### src/rtl/bsr_chain_pkg.sv
// Shared constants for the boundary-scan register: test modes and cell
// ordering within one pad's three-bit group of the chain.
package jtag_bsr_pkg;

   localparam logic [1:0] MODE_FUNC   = 2'b00;
   localparam logic [1:0] MODE_EXTEST = 2'b01;
   localparam logic [1:0] MODE_INTEST = 2'b10;

   localparam int CELL_IN       = 0;
   localparam int CELL_OUT      = 1;
   localparam int CELL_CTL      = 2;
   localparam int CELLS_PER_PIN = 3;

   // Both test modes drive the pads from the update stage.
   function automatic logic pads_from_ur(input logic [1:0] mode);
      return (mode == MODE_EXTEST) || (mode == MODE_INTEST);
   endfunction

endpackage

### src/rtl/bsr_chain_if.sv
// TAP-side view of the boundary-scan register: DR strobes, select and the
// serial data pair.
interface bsr_chain_if;
   logic select;
   logic capture_dr;
   logic shift_dr;
   logic update_dr;
   logic tdi;
   logic tdo;

   modport master (output select, capture_dr, shift_dr, update_dr, tdi, input tdo);
   modport slave  (input select, capture_dr, shift_dr, update_dr, tdi, output tdo);
endinterface

### src/rtl/bsr_pin_slice.sv
// One pad's worth of boundary scan: input, output and control cells with
// their update latches, plus the pad/core steering for that pad.
module bsr_pin_slice
   import jtag_bsr_pkg::*;
#(
   parameter logic OE_RESET = 1'b0
) (
   input  logic       tck,
   input  logic       resetn,
   input  logic       select,
   input  logic       capture_dr,
   input  logic       shift_dr,
   input  logic       update_dr,
   input  logic [1:0] mode,
   input  logic       enable_in,
   input  logic       enable_out,
   input  logic       si,
   output logic       so,
   input  logic       core_out,
   input  logic       core_oe,
   output logic       core_in,
   input  logic       pad_in,
   output logic       pad_out,
   output logic       pad_oe
);

   localparam logic [CELLS_PER_PIN-1:0] UR_RST = CELLS_PER_PIN'(OE_RESET) << CELL_CTL;

   logic [CELLS_PER_PIN-1:0] sr_q, sr_d;
   logic [CELLS_PER_PIN-1:0] ur_q, ur_d;

   // Capture outranks shift; a blocked capture still suppresses the shift.
   always_comb begin
      sr_d = sr_q;
      if (select) begin
         if (capture_dr) begin
            if (enable_in) begin
               sr_d[CELL_IN]  = pad_in;
               sr_d[CELL_OUT] = core_out;
               sr_d[CELL_CTL] = core_oe;
            end
         end else if (shift_dr) begin
            sr_d = {si, sr_q[CELLS_PER_PIN-1:1]};
         end
      end
   end

   always_ff @(posedge tck or negedge resetn) begin
      if (!resetn) sr_q <= '0;
      else         sr_q <= sr_d;
   end

   assign ur_d = (select && update_dr) ? sr_q : ur_q;

   // Update stage loads on the falling edge so pads change mid Update-DR.
   always_ff @(negedge tck or negedge resetn) begin
      if (!resetn) ur_q <= UR_RST;
      else         ur_q <= ur_d;
   end

   assign so = sr_q[CELL_IN];

   always_comb begin
      pad_out = core_out;
      pad_oe  = core_oe;
      core_in = (mode == MODE_INTEST) ? ur_q[CELL_IN] : pad_in;
      if (!enable_out) begin
         pad_out = 1'b0;
         pad_oe  = 1'b0;
      end else if (pads_from_ur(mode)) begin
         pad_out = ur_q[CELL_OUT];
         pad_oe  = ur_q[CELL_CTL];
      end
   end

endmodule

### src/rtl/bsr_chain.sv
// Boundary-scan register for NUM_PINS bidirectional pads; pad i owns chain
// bits 3i..3i+2, tdi enters the top bit and tdo is bit 0.
module bsr_chain
   import jtag_bsr_pkg::*;
#(
   parameter int   NUM_PINS = 8,
   parameter logic OE_RESET = 1'b0
) (
   input  logic                tck,
   input  logic                resetn,
   bsr_chain_if.slave          tap,
   input  logic [1:0]          mode,
   input  logic                enable_in,
   input  logic                enable_out,
   input  logic [NUM_PINS-1:0] core_out,
   input  logic [NUM_PINS-1:0] core_oe,
   output logic [NUM_PINS-1:0] core_in,
   input  logic [NUM_PINS-1:0] pad_in,
   output logic [NUM_PINS-1:0] pad_out,
   output logic [NUM_PINS-1:0] pad_oe
);

   // chain[i+1] feeds slice i; chain[0] is the serial output.
   logic [NUM_PINS:0] chain;

   assign chain[NUM_PINS] = tap.tdi;

   generate
      for (genvar gi = 0; gi < NUM_PINS; gi++) begin : g_pin
         bsr_pin_slice #(
            .OE_RESET (OE_RESET)
         ) u_slice (
            .tck        (tck),
            .resetn     (resetn),
            .select     (tap.select),
            .capture_dr (tap.capture_dr),
            .shift_dr   (tap.shift_dr),
            .update_dr  (tap.update_dr),
            .mode       (mode),
            .enable_in  (enable_in),
            .enable_out (enable_out),
            .si         (chain[gi+1]),
            .so         (chain[gi]),
            .core_out   (core_out[gi]),
            .core_oe    (core_oe[gi]),
            .core_in    (core_in[gi]),
            .pad_in     (pad_in[gi]),
            .pad_out    (pad_out[gi]),
            .pad_oe     (pad_oe[gi])
         );
      end
   endgenerate

   assign tap.tdo = resetn & chain[0];

endmodule

### src/flat_wrapper.sv
// flat-port wrapper written by rule: the top's interface ports become plain ports
module bsr_chain_flat import jtag_bsr_pkg::*;
#(
   parameter int   NUM_PINS = 8,
   parameter logic OE_RESET = 1'b0
)
  (tck, resetn, mode, enable_in, enable_out, core_out, core_oe, core_in, pad_in, pad_out, pad_oe, tap_select, tap_capture_dr, tap_shift_dr, tap_update_dr, tap_tdi, tap_tdo);
  bsr_chain_if tap_i ();
  input  logic tck;
  input  logic resetn;
  input  logic [1:0] mode;
  input  logic enable_in;
  input  logic enable_out;
  input  logic [NUM_PINS-1:0] core_out;
  input  logic [NUM_PINS-1:0] core_oe;
  output logic [NUM_PINS-1:0] core_in;
  input  logic [NUM_PINS-1:0] pad_in;
  output logic [NUM_PINS-1:0] pad_out;
  output logic [NUM_PINS-1:0] pad_oe;
  input wire logic [$bits(tap_i.select)-1:0] tap_select;
  input wire logic [$bits(tap_i.capture_dr)-1:0] tap_capture_dr;
  input wire logic [$bits(tap_i.shift_dr)-1:0] tap_shift_dr;
  input wire logic [$bits(tap_i.update_dr)-1:0] tap_update_dr;
  input wire logic [$bits(tap_i.tdi)-1:0] tap_tdi;
  output wire logic [$bits(tap_i.tdo)-1:0] tap_tdo;
  assign tap_i.select = tap_select;
  assign tap_i.capture_dr = tap_capture_dr;
  assign tap_i.shift_dr = tap_shift_dr;
  assign tap_i.update_dr = tap_update_dr;
  assign tap_i.tdi = tap_tdi;
  assign tap_tdo = tap_i.tdo;
  bsr_chain #(.NUM_PINS(NUM_PINS), .OE_RESET(OE_RESET)) u_core (.tck(tck), .resetn(resetn), .tap(tap_i), .mode(mode), .enable_in(enable_in), .enable_out(enable_out), .core_out(core_out), .core_oe(core_oe), .core_in(core_in), .pad_in(pad_in), .pad_out(pad_out), .pad_oe(pad_oe));
endmodule
### config.mk
export PLATFORM = asap7
export DESIGN_NAME = bsr_chain_flat
export DESIGN_NICKNAME = d
export VERILOG_FILES = /design/src/rtl/bsr_chain_pkg.sv /design/src/rtl/bsr_chain_if.sv /design/src/rtl/bsr_pin_slice.sv /design/src/rtl/bsr_chain.sv /design/src/flat_wrapper.sv
export SDC_FILE = /design/constraint.sdc
export NUM_CORES = 1
export LEC_CHECK = 0
export BUFFER_PORTS_ARGS = -buffer_cell BUFx4_ASAP7_75t_R
export CELL_PAD_IN_SITES_DETAIL_PLACEMENT = 1
export CELL_PAD_IN_SITES_GLOBAL_PLACEMENT = 1
export CORE_MARGIN = 2
export CORE_UTILIZATION = 48
export CORNER = WC
export CTS_BUF_LIST = BUFx8_ASAP7_75t_R BUFx16f_ASAP7_75t_R
export DETAILED_ROUTE_END_ITERATION = 12
export GPL_TIMING_DRIVEN = 0
export PLACE_DENSITY_LB_ADDON = 0.1
export SLEW_MARGIN = 5
export SYNTH_ARGS = -nofsm -noshare
export SYNTH_HDL_FRONTEND = slang
export SYNTH_SLANG_ARGS = --single-unit
### constraint.sdc
# times in ps, capacitances in fF
create_clock -name tck -period 540 [get_ports tck]
set_clock_uncertainty 20 [all_clocks]
set_input_delay 108 -clock tck [delete_from_list [all_inputs] [get_ports tck]]
set_output_delay 108 -clock tck [all_outputs]
set_load 1 [all_outputs]
Word-level counts from Yosys, hierarchy flattened:

Cells that the tools add are included.

* register bits after elaboration: 48
* bits of input ports: 35
* output and inout port bits: 25

* equal/unequal tests: 3
* multiplexer cells: 64
* bitwise logic cells: 1
* reduce and logical (&&, ||, !) cells: 4

Operators with widths (count)
* $mux W3: 24
* $mux W1: 40
* $reduce_and A3 Y1: 1
* $eq A2 B1 Y1 const B: 1
* $eq A2 B2 Y1 const B: 1
* $ne A2 B2 Y1 const B: 1
* $reduce_bool A2 Y1: 1
* $and A1 B1 Y1: 1
* $logic_and A1 B1 Y1: 1
* $logic_or A1 B1 Y1: 1

Logic depth before layout (Yosys ltp):

Gate-level depths: netlist (run 1).

* depth in word-level cells: 4
* depth in mapped cells: 6
* depth with buffers taken out: 4

Hierarchy:

Synthesis (run 1) repeated with hierarchy kept, for this count alone.

* cells, all modules: 353
* area, all modules: 46.802 µm²

By module, submodules not included
* bsr_pin_slice: instances 8, cells an instance 44, area each 5.832 µm², seq. area each 2.274 µm²
* bsr_chain: instances 1, cells an instance 1, area each 0.146 µm², seq. area each 0.000 µm²

==> impl_metrics.tcl, run 1 <==
set metrics [dict create \
    crit_path_start_kind "flop" \
    track_usage_pct 7.29 \
    io_pins 60 \
    grt-ovfl-total 0 \
    synth_cell_types 20 \
    clk-insertion-delay-late_ps 70 \
    clkSinkCount 48 \
    ys_seq_elements 48 \
    synthToLayoutAreaGrowth_pct 28.8 \
    root_buffer "BUFx8" \
    via_count 3304 \
    layout.nets 477 \
    holdWs_ps 48.3 \
    r2r_cells 2 \
    stdcell_count 511 \
    cts_buffers 5 \
    start_util_pct 50.1 \
    place.gp.congestion 0.590 \
    r2r-end "u_core.g_pin[2].u_slice.ur_q[2]" \
    core-area_um2 86.8 \
    firstDrtPassIters 3 \
    required_ps 412 \
    cts-htree-levels 2 \
    cp.depth 3 \
    ys_seq_area_share_pct 41.9 \
    std_cell_rows 34 \
    synth_cells 316 \
    synth.avg_cell_area_um2 0.137 \
    tightest_slew_ps 175 \
    dp_hpwl_um 880 \
    tritoncts "done" \
    status "finished with violations" \
    slowest_delay_ps 99 \
    cts_buffer_depth 2 \
    synth_flop_cell "DFFASRHQNx1" \
    dr_wl_m3_um 525 \
    slew_violations 0 \
    path_class "reg2out" \
    yosys-top-cells-area "DFFASRHQNx1 42%, AOI21x1 12%, AND3x1 8.9%, NAND2x1 8.7%, BUFx2 6.5%" \
    setup_viol 24 \
    final_core_util_pct 64.5 \
    hold_violations 0 \
    p_leak_nw 570 \
    diodes 0 \
    slew_headroom_pct 45.4 \
    p_per_area_nw_per_um2 4940 \
    port_buffers 59 \
    placed_cells 490 \
    grt_setup_unrepaired "yes" \
    avgRoutedWirePerCell_um 2.19 \
    placed_cell_area_um2 54.1 \
    peakVddDrop_uv 2040 \
    die_y_um 13.5 \
    clkTransAtPathRegs_ps 28 \
    synth_top_area_share_pct 41.9 \
    wirelength_mm 1.12 \
    r2r_slack_ps 65 \
    synth_area_um2 43.4 \
    yosysTopAreaCell "DFFASRHQNx1" \
    drt_iter0_markers 70 \
    slowest_stage "DFFASRHQNx1" \
    crit_path_end_kind "output port" \
    grt_max_degree 50 \
    violations "negative setup slack" \
    crit_path_cell_trace "NAND2x1 -> OA211x2 -> BUFx6f" \
    worstReg2RegStart "u_core.g_pin[2].u_slice.sr_q[2]" \
    cts_hold_buf 0 \
    cp_top_family "flip-flops" \
    cp.arrival_ps 563 \
    grt_pass1_vias 3216 \
    vias_per_cell 6.47 \
    grt_pass1_wl_mm 1.70 \
    drive_above_1_share_pct 37.7 \
    die_area_um2 183 \
    ys_async_sr_fraction_pct 100 \
    fin_area_um2 55.9 \
    m4_wirelength_um 155 \
    drc 0 \
    path_buf_inv 1 \
    postRouteAntennaNets 0 \
    drv_cap 0 \
    m2_length_um 399 \
    fin_ws_ps -151 \
    hold_class "in2async" \
    crit_fanout 2 \
    fp.dieW_um 13.5 \
    yosysWarnings 1 \
]
-- sequential cells by signal (all words and copies together) (netlist names) --
name                       flops
u_core.g_pin.u_slice.ur_q     24
u_core.g_pin.u_slice.sr_q     24
-- through the flow --
step	TNS, ps	setup WS [ps]	total power, mW
2_1_floorplan	-1347	-69.3	0.182
3_3_place_gp	-3829	-112	0.205
3_5_place_dp	-3832	-114	0.207
4_1_cts	-3441	-151	0.274
5_1_grt	-3643	-160	0.287
6_report	-3446	-151	0.276
-- layer usage --
layer	part of all wire, %	up-vias	track usage, %
M7	0	-	0
M6	0	0	0
M5	3.3	0	1.86
M4	14	40	2.53
M3	47	230	14.2
M2	36	1793	17.1
M1	-	1241	-
-- how the worst max path moves through the flow --
stage | from | endpoint | slack [ps]
2_1_floorplan | u_core.g_pin[7].u_slice.ur_q[1] | pad_out[7] | -69
3_3_place_gp | u_core.g_pin[1].u_slice.ur_q[2] | pad_oe[1] | -112
3_5_place_dp | u_core.g_pin[4].u_slice.ur_q[1] | pad_out[4] | -114
4_1_cts | u_core.g_pin[5].u_slice.ur_q[1] | pad_out[5] | -151
5_1_grt | u_core.g_pin[5].u_slice.ur_q[1] | pad_out[5] | -160
6_report | u_core.g_pin[5].u_slice.ur_q[1] | pad_out[5] | -151
-- placed cells by master, fill, tap and decap left out --
master	count
INVx1	28
BUFx8	5
AND2x2	3
NAND2x1	43
INVx5	1
BUFx4f	9
BUFx4	35
AO21x1	11
OAI21x1	2
AND3x1	44
BUFx6f	26
NAND2x2	1
INVx4	2
OA211x2	16
NOR2x1	8
AO21x2	1
TIEHIx1	48
BUFx2	37
BUFx3	5
OA21x2	25
AOI21x1	44
XOR2x2	1
DFFASRHQNx1	48
-- where the power goes --
group | total [mW] | internal [mW] | switching [mW]
Sequential | 0.115 | 0.0998 | 0.0150
Combinational | 0.0880 | 0.0495 | 0.0380
Clock | 0.0737 | 0.0330 | 0.0406
Total | 0.276 | 0.182 | 0.0936
-- kinds of logic after synthesis --
logic type | count (synthesis) | share of synthesized area, %
compound gates | 99 | 25.0
simple gates | 99 | 20.1
buf+inv | 68 | 12.6
flops | 48 | 41.9
xor+xnor | 1 | 0.369
other cells | 1 | 0.101
-- cell usage after synthesis (2+ instances only) --
library cell,count
NOR2x1,8
BUFx3,19
AND3x1,44
AOI21x1,44
OA211x2,16
NAND2x1,43
DFFASRHQNx1,48
AND2x2,3
BUFx6f,4
AO21x1,11
OA21x2,25
INVx1,4
OAI21x1,2
BUFx2,39
-- timing repair --
action | 4_1_cts | 5_1_grt
pin swaps | 27 | 19
setup endpoints to repair | 24 | 24
setup buffers | 24 | 6
gates resized for setup | 40 | 0
-- layout make-up --
class	instances	area, µm²
Clock inverter	27	1.28
Multi-Input combinational cell	199	19.7
Tie cell	48	2.10
Inverter	4	0.219
Tap cell	68	1.98
Fill cell	670	30.8
Clock buffer	5	0.875
Timing Repair Buffer	89	9.03
Sequential cell	48	18.2
Buffer	23	2.52
(Power assumes the default switching activity.)
==> run 2, diff against run 1 <==
--- a/config.mk
+++ b/config.mk
@@ -5,6 +5,7 @@
 export SDC_FILE = /design/constraint.sdc
 export NUM_CORES = 1
 export LEC_CHECK = 0
+export ABC_AREA = 0
 export BUFFER_PORTS_ARGS = -buffer_cell BUFx4_ASAP7_75t_R
 export CELL_PAD_IN_SITES_DETAIL_PLACEMENT = 1
 export CELL_PAD_IN_SITES_GLOBAL_PLACEMENT = 1
==> constraint.sdc (replaced) <==
# times in ps, capacitances in fF
create_clock -name tck -period 540 [get_ports tck]
set_clock_uncertainty 20 [all_clocks]
set_input_delay 0 -clock tck [delete_from_list [all_inputs] [get_ports tck]]
set_output_delay 0 -clock tck [all_outputs]
set_load 1 [all_outputs]
==> impl_metrics.tcl, run 2 (synthesis gave the netlist of run 1 again) <==
set metrics [dict create \
    status "finished with violations" \
    violations "negative setup slack" \
    port_buffers 59 \
    clkSinkCount 48 \
    wirelength_mm 1.11 \
    path_class "reg2out" \
    firstDrtPassIters 4 \
    p_per_area_nw_per_um2 4930 \
    avgRoutedWirePerCell_um 2.12 \
    slew_violations 0 \
    multi_input_area_um2 19.7 \
    cts_buffers 5 \
    track_usage_pct 7.36 \
    drive_above_1_share_pct 39.7 \
    final_cell_mix "56 x BUFx2, 48 x DFFASRHQNx1, 48 x TIEHIx1" \
    postRouteAntennaNets 0 \
    placed_cells 490 \
    setup_viol 24 \
    hold_violations 0 \
    required_ps 520 \
    slowest_stage "DFFASRHQNx1" \
    largestRegisters "u_core.g_pin.u_slice.sr_q (24), u_core.g_pin.u_slice.ur_q (24)" \
    hold_class "in2reg" \
    grt_setup_unrepaired "yes" \
    fp.dieW_um 13.5 \
    synthToLayoutAreaGrowth_pct 29.9 \
    grt_pass1_wl_mm 1.70 \
    slowest_delay_ps 90 \
    tritoncts "done" \
    fin_area_um2 56.4 \
    root_buffer "BUFx8" \
    placed_cell_area_um2 53.5 \
    dp_hpwl_um 870 \
    clkTransAtPathRegs_ps 28 \
    fill_cells 677 \
    start_util_pct 50.1 \
    fin_setup_tns_ps -837 \
    cts_buffer_depth 2 \
    drc 0 \
    io_pins 60 \
    hold_depth 4 \
    die_y_um 13.5 \
    crit_path_start_kind "flop" \
    tightest_slew_ps 167 \
    place.gp.congestion 0.579 \
    drv_cap 0 \
    crit_fanout 2 \
    grt_max_degree 27 \
    stdcell_count 524 \
    final_common_cell "BUFx2" \
    clk-insertion-delay-late_ps 71 \
    diodes 0 \
    finalPower_uw 278 \
    fin_ws_ps -40.9 \
    layout.nets 490 \
    crit_path_end_kind "output port" \
    holdWs_ps 0.858 \
    vias_per_cell 6.49 \
    cts-htree-levels 2 \
    grt_pass1_vias 3150 \
    crit_path_cell_trace "NAND2x1 -> OA211x2 -> BUFx6f" \
    via_count 3402 \
    pre_cts_slack_ps -7.86 \
    slew_headroom_pct 47.8 \
    final_core_util_pct 65.1 \
    seq_area_um2 18.2 \
    cp.arrival_ps 561 \
    std_cell_rows 34 \
    p_leak_nw 572 \
    drt_iter0_markers 91 \
    grt-ovfl-total 0 \
    die_area_um2 183 \
    peakVddDrop_uv 1430 \
    core-area_um2 86.8 \
    r2r_cells 2 \
]
[run 2: changes by cell type in the layout (fill, tap and decap cells not counted)]
cell / change
BUFx2: +19
BUFx6f: -6
INVx1: -1
INVx2: +1
INVx3: +1
INVx4: -1
[run 2: layer usage]
| metal | wire length [µm] | share of wire [%] | track usage, % | vias up |
|---|---|---|---|---|
| M7 | 0 | 0 | 0 | - |
| M6 | 0 | 0 | 0 | 0 |
| M5 | 46 | 4.1 | 2.59 | 0 |
| M4 | 153 | 14 | 2.47 | 44 |
| M3 | 488 | 44 | 13.1 | 242 |
| M2 | 424 | 38 | 18.0 | 1849 |
| M1 | - | - | - | 1267 |
[run 2: final timing paths]
path                                                 startpoint                         endpoint  slack, ps
worst max register to register  u_core.g_pin[1].u_slice.sr_q[2]  u_core.g_pin[1].u_slice.ur_q[2]         66
worst max-delay path            u_core.g_pin[4].u_slice.ur_q[1]                       pad_out[4]        -41
worst min-delay path                                 tap_select  u_core.g_pin[4].u_slice.sr_q[1]        0.9
min in group asynchronous                                resetn  u_core.g_pin[0].u_slice.sr_q[2]         37
worst min register to register  u_core.g_pin[0].u_slice.sr_q[0]  u_core.g_pin[0].u_slice.sr_q[0]         63
max in group asynchronous                                resetn  u_core.g_pin[4].u_slice.ur_q[2]        272
[run 2: power by group]
part / switching, mW / leakage, nW / internal [mW]
clock: 0.0406 / 28.5 / 0.0330
combinational: 0.0385 / 413 / 0.0512
sequential: 0.0145 / 131 / 0.0998
[run 2: final cells by class]
cell class	instances	share of cell area [%]
Buffer	23	3.69
Tie cell	48	3.72
Tap cell	68	3.51
Clock inverter	27	2.27
Multi-Input combinational cell	199	35.0
Sequential cell	48	32.2
Inverter	4	0.387
Clock buffer	5	1.55
Timing Repair Buffer	102	17.7
[run 2: timing repair]
action	CTS	global route
resized for setup	39	1
pin swaps	30	24
setup buffers	23	12
endpoints found under the hold margin	28	0
hold buffers	8	0
setup endpoints to repair	24	24
[run 2: critical path: cells and delay by family, from the launching register on]
family	cells	cell delay, ps
AO/OA/AOI/OAI	1	58
buffers and inverters	1	28
flip-flops	1	90
AND/OR/NAND/NOR	1	16
==> run 3, diff against run 2 <==
--- a/config.mk
+++ b/config.mk
@@ -5,12 +5,12 @@
 export SDC_FILE = /design/constraint.sdc
 export NUM_CORES = 1
 export LEC_CHECK = 0
-export ABC_AREA = 0
+export ABC_AREA = 1
 export BUFFER_PORTS_ARGS = -buffer_cell BUFx4_ASAP7_75t_R
 export CELL_PAD_IN_SITES_DETAIL_PLACEMENT = 1
 export CELL_PAD_IN_SITES_GLOBAL_PLACEMENT = 1
 export CORE_MARGIN = 2
-export CORE_UTILIZATION = 48
+export CORE_UTILIZATION = 49
 export CORNER = WC
 export CTS_BUF_LIST = BUFx8_ASAP7_75t_R BUFx16f_ASAP7_75t_R
 export DETAILED_ROUTE_END_ITERATION = 12
==> impl_metrics.tcl, run 3 <==
set metrics [dict create \
    final_cell_mix "104 x BUFx2, 66 x OAI21x1, 56 x NOR2x1" \
    slew_violations 0 \
    grt_max_degree 27 \
    yosysMostFrequentCell "OAI21x1" \
    clk-insertion-delay-late_ps 71 \
    synth_top_area_share_pct 39.9 \
    port_buffers 57 \
    die_y_um 13.6 \
    crit_path_end_kind "output port" \
    diodes 0 \
    final_core_util_pct 70.3 \
    setup_viol 24 \
    place.gp.congestion 0.553 \
    io_pins 60 \
    drive_above_1_share_pct 41.1 \
    cp.arrival_ps 565 \
    synthTopCellsByCount "66 x OAI21x1, 56 x NOR2x1, 48 x DFFASRHQNx1" \
    firstDrtPassIters 3 \
    path_class "reg2out" \
    grt_pass1_wl_mm 2.05 \
    pre_cts_slack_ps 2.56 \
    layout.nets 584 \
    required_ps 520 \
    vias_per_cell 6.32 \
    crit_path_cell_trace "AND2x2 -> NOR2x1 -> BUFx4f" \
    synth_area_um2 45.6 \
    synth_flop_cell "DFFASRHQNx1" \
    peakVddDrop_uv 1970 \
    ys_seq_elements 48 \
    yosysTopAreaCell "DFFASRHQNx1" \
    root_buffer "BUFx8" \
    ys_async_sr_fraction_pct 100 \
    wirelength_mm 1.36 \
    drc 0 \
    synthToLayoutAreaGrowth_pct 39.4 \
    tritoncts "done" \
    p_leak_nw 648 \
    cts-htree-levels 2 \
    std_cell_rows 35 \
    path_buf_inv 1 \
    final_common_cell "BUFx2" \
    hold_depth 6 \
    postRouteAntennaNets 0 \
    status "finished with violations" \
    cp_top_family "flip-flops" \
    clkTransAtPathRegs_ps 28 \
    grt_setup_unrepaired "yes" \
    slew_headroom_pct 46.0 \
    r2r_slack_ps 63 \
    synth_cells 341 \
    grt_pass1_vias 3842 \
    avgRoutedWirePerCell_um 2.20 \
    yosys-top-cells-area "DFFASRHQNx1 40%, OAI21x1 17%, NOR2x1 11%, AOI21x1 6.1%, BUFx2 4.8%" \
    drv_cap 0 \
    synth_cell_types 19 \
    worst_hold_startpoint "tap_capture_dr" \
    start_util_pct 50.4 \
    slowest_delay_ps 97 \
    crit_path_start_kind "flop" \
    track_usage_pct 8.81 \
    p_per_area_nw_per_um2 4380 \
    worstHoldEndpoint "u_core.g_pin[5].u_slice.sr_q[1]" \
    hold_class "in2reg" \
    core-area_um2 90.3 \
    r2r_cells 2 \
    dp_hpwl_um 846 \
    yosysWarnings 1 \
    die_area_um2 186 \
    crit_fanout 2 \
    cts_buffers 5 \
    largestRegisters "u_core.g_pin.u_slice.sr_q (24), u_core.g_pin.u_slice.ur_q (24)" \
    crit_start "u_core.g_pin[2].u_slice.ur_q[1]" \
    drt_iter0_markers 83 \
    slowest_stage "DFFASRHQNx1" \
    cts_buffer_depth 2 \
    via_count 3920 \
    fin_ws_ps -45.5 \
    synth.avg_cell_area_um2 0.134 \
    clkSinkCount 48 \
    worstReg2RegStart "u_core.g_pin[6].u_slice.sr_q[1]" \
    tightest_slew_ps 173 \
    grt-ovfl-total 0 \
    fp.dieW_um 13.6 \
    violations "negative setup slack" \
    hold_violations 0 \
    r2r-end "u_core.g_pin[6].u_slice.ur_q[1]" \
    ys_seq_area_share_pct 39.9 \
]
## run 3: changes by cell type after synthesis, sizes merged
| cell | previous run | this run |
|---|---|---|
| NOR2 | 8 | 57 |
| AOI21 | 44 | 24 |
| BUF | 63 | 46 |
| AND2 | 3 | 19 |
| OA211 | 16 | 0 |
| OAI21 | 2 | 66 |
| OA21 | 25 | 16 |
| NAND2 | 44 | 18 |
| AND3 | 44 | 0 |
| AO21 | 12 | 16 |
| INV | 5 | 29 |
## run 3: area by class of cell
type,instances,area [µm²]
Buffer,22,2.10
Clock buffer,7,1.22
Clock inverter,25,1.11
Fill cell,747,26.8
Inverter,28,1.28
Multi-Input combinational cell,217,22.1
Sequential cell,48,18.2
Tap cell,70,2.04
Tie cell,48,2.10
Timing Repair Buffer,155,13.3
## run 3: worst max path at each step
stage                                           end  slack [ps]  cells past startpoint
floorplan           u_core.g_pin[1].u_slice.ur_q[2]          61                      2
finish                                   pad_out[2]         -45                      3
global placement    u_core.g_pin[5].u_slice.ur_q[0]           7                      6
CTS                                      pad_out[7]         -34                      3
global route                              pad_oe[1]         -48                      3
detailed placement  u_core.g_pin[5].u_slice.ur_q[0]           3                      6
## run 3: report_power, final
group          internal, mW  switching, mW
registers            0.0824        0.00900
logic                0.0521         0.0510
clock network        0.0411         0.0420
## run 3: metal layers
layer | global-route usage [%] | wire length, µm
M2 | 18.2 | 457
M3 | 19.5 | 721
M4 | 2.32 | 131
M5 | 2.48 | 51
M6 | 0 | 0
M7 | 0 | 0
## run 3: through the flow
step	std cells	cell area, µm²	hold WS (ps)	TNS [ps]	total power [mW]
2_1_floorplan	388	47.6	-48.2	0	0.162
3_3_place_gp	515	55.5	28.6	0	0.185
3_5_place_dp	515	55.5	28.9	0	0.186
4_1_cts	606	62.5	4.96	-644	0.270
5_1_grt	620	63.5	7.18	-896	0.287
6_report	620	63.5	5.53	-708	0.278
## run 3: what timing repair did
item,in CTS,in global routing
endpoints found under the setup margin,24,24
gates resized for setup,24,0
hold endpoints to repair,48,0
setup buffers,24,14
hold buffers,60,0
pin swaps,5,1
## run 3: kinds of logic (layout without fill, tap and decap cells)
logic type | after synthesis | count (layout) | share of synthesized area [%]
AOI/OAI and AO/OA | 122 | 122 | 29.7
DFF | 48 | 48 | 39.9
other | 1 | 48 | 0.0960
buffers and inverters | 75 | 237 | 11.4
xor gates and xnor gates | 1 | 1 | 0.352
and+or+nand+nor | 94 | 94 | 18.6
## run 3: worst min-delay path: stages
cell and delay (ps):
BUFx2 21, BUFx6f 25, BUFx6f 31, NOR2x1 17
AOI21x1 14, OAI21x1 13
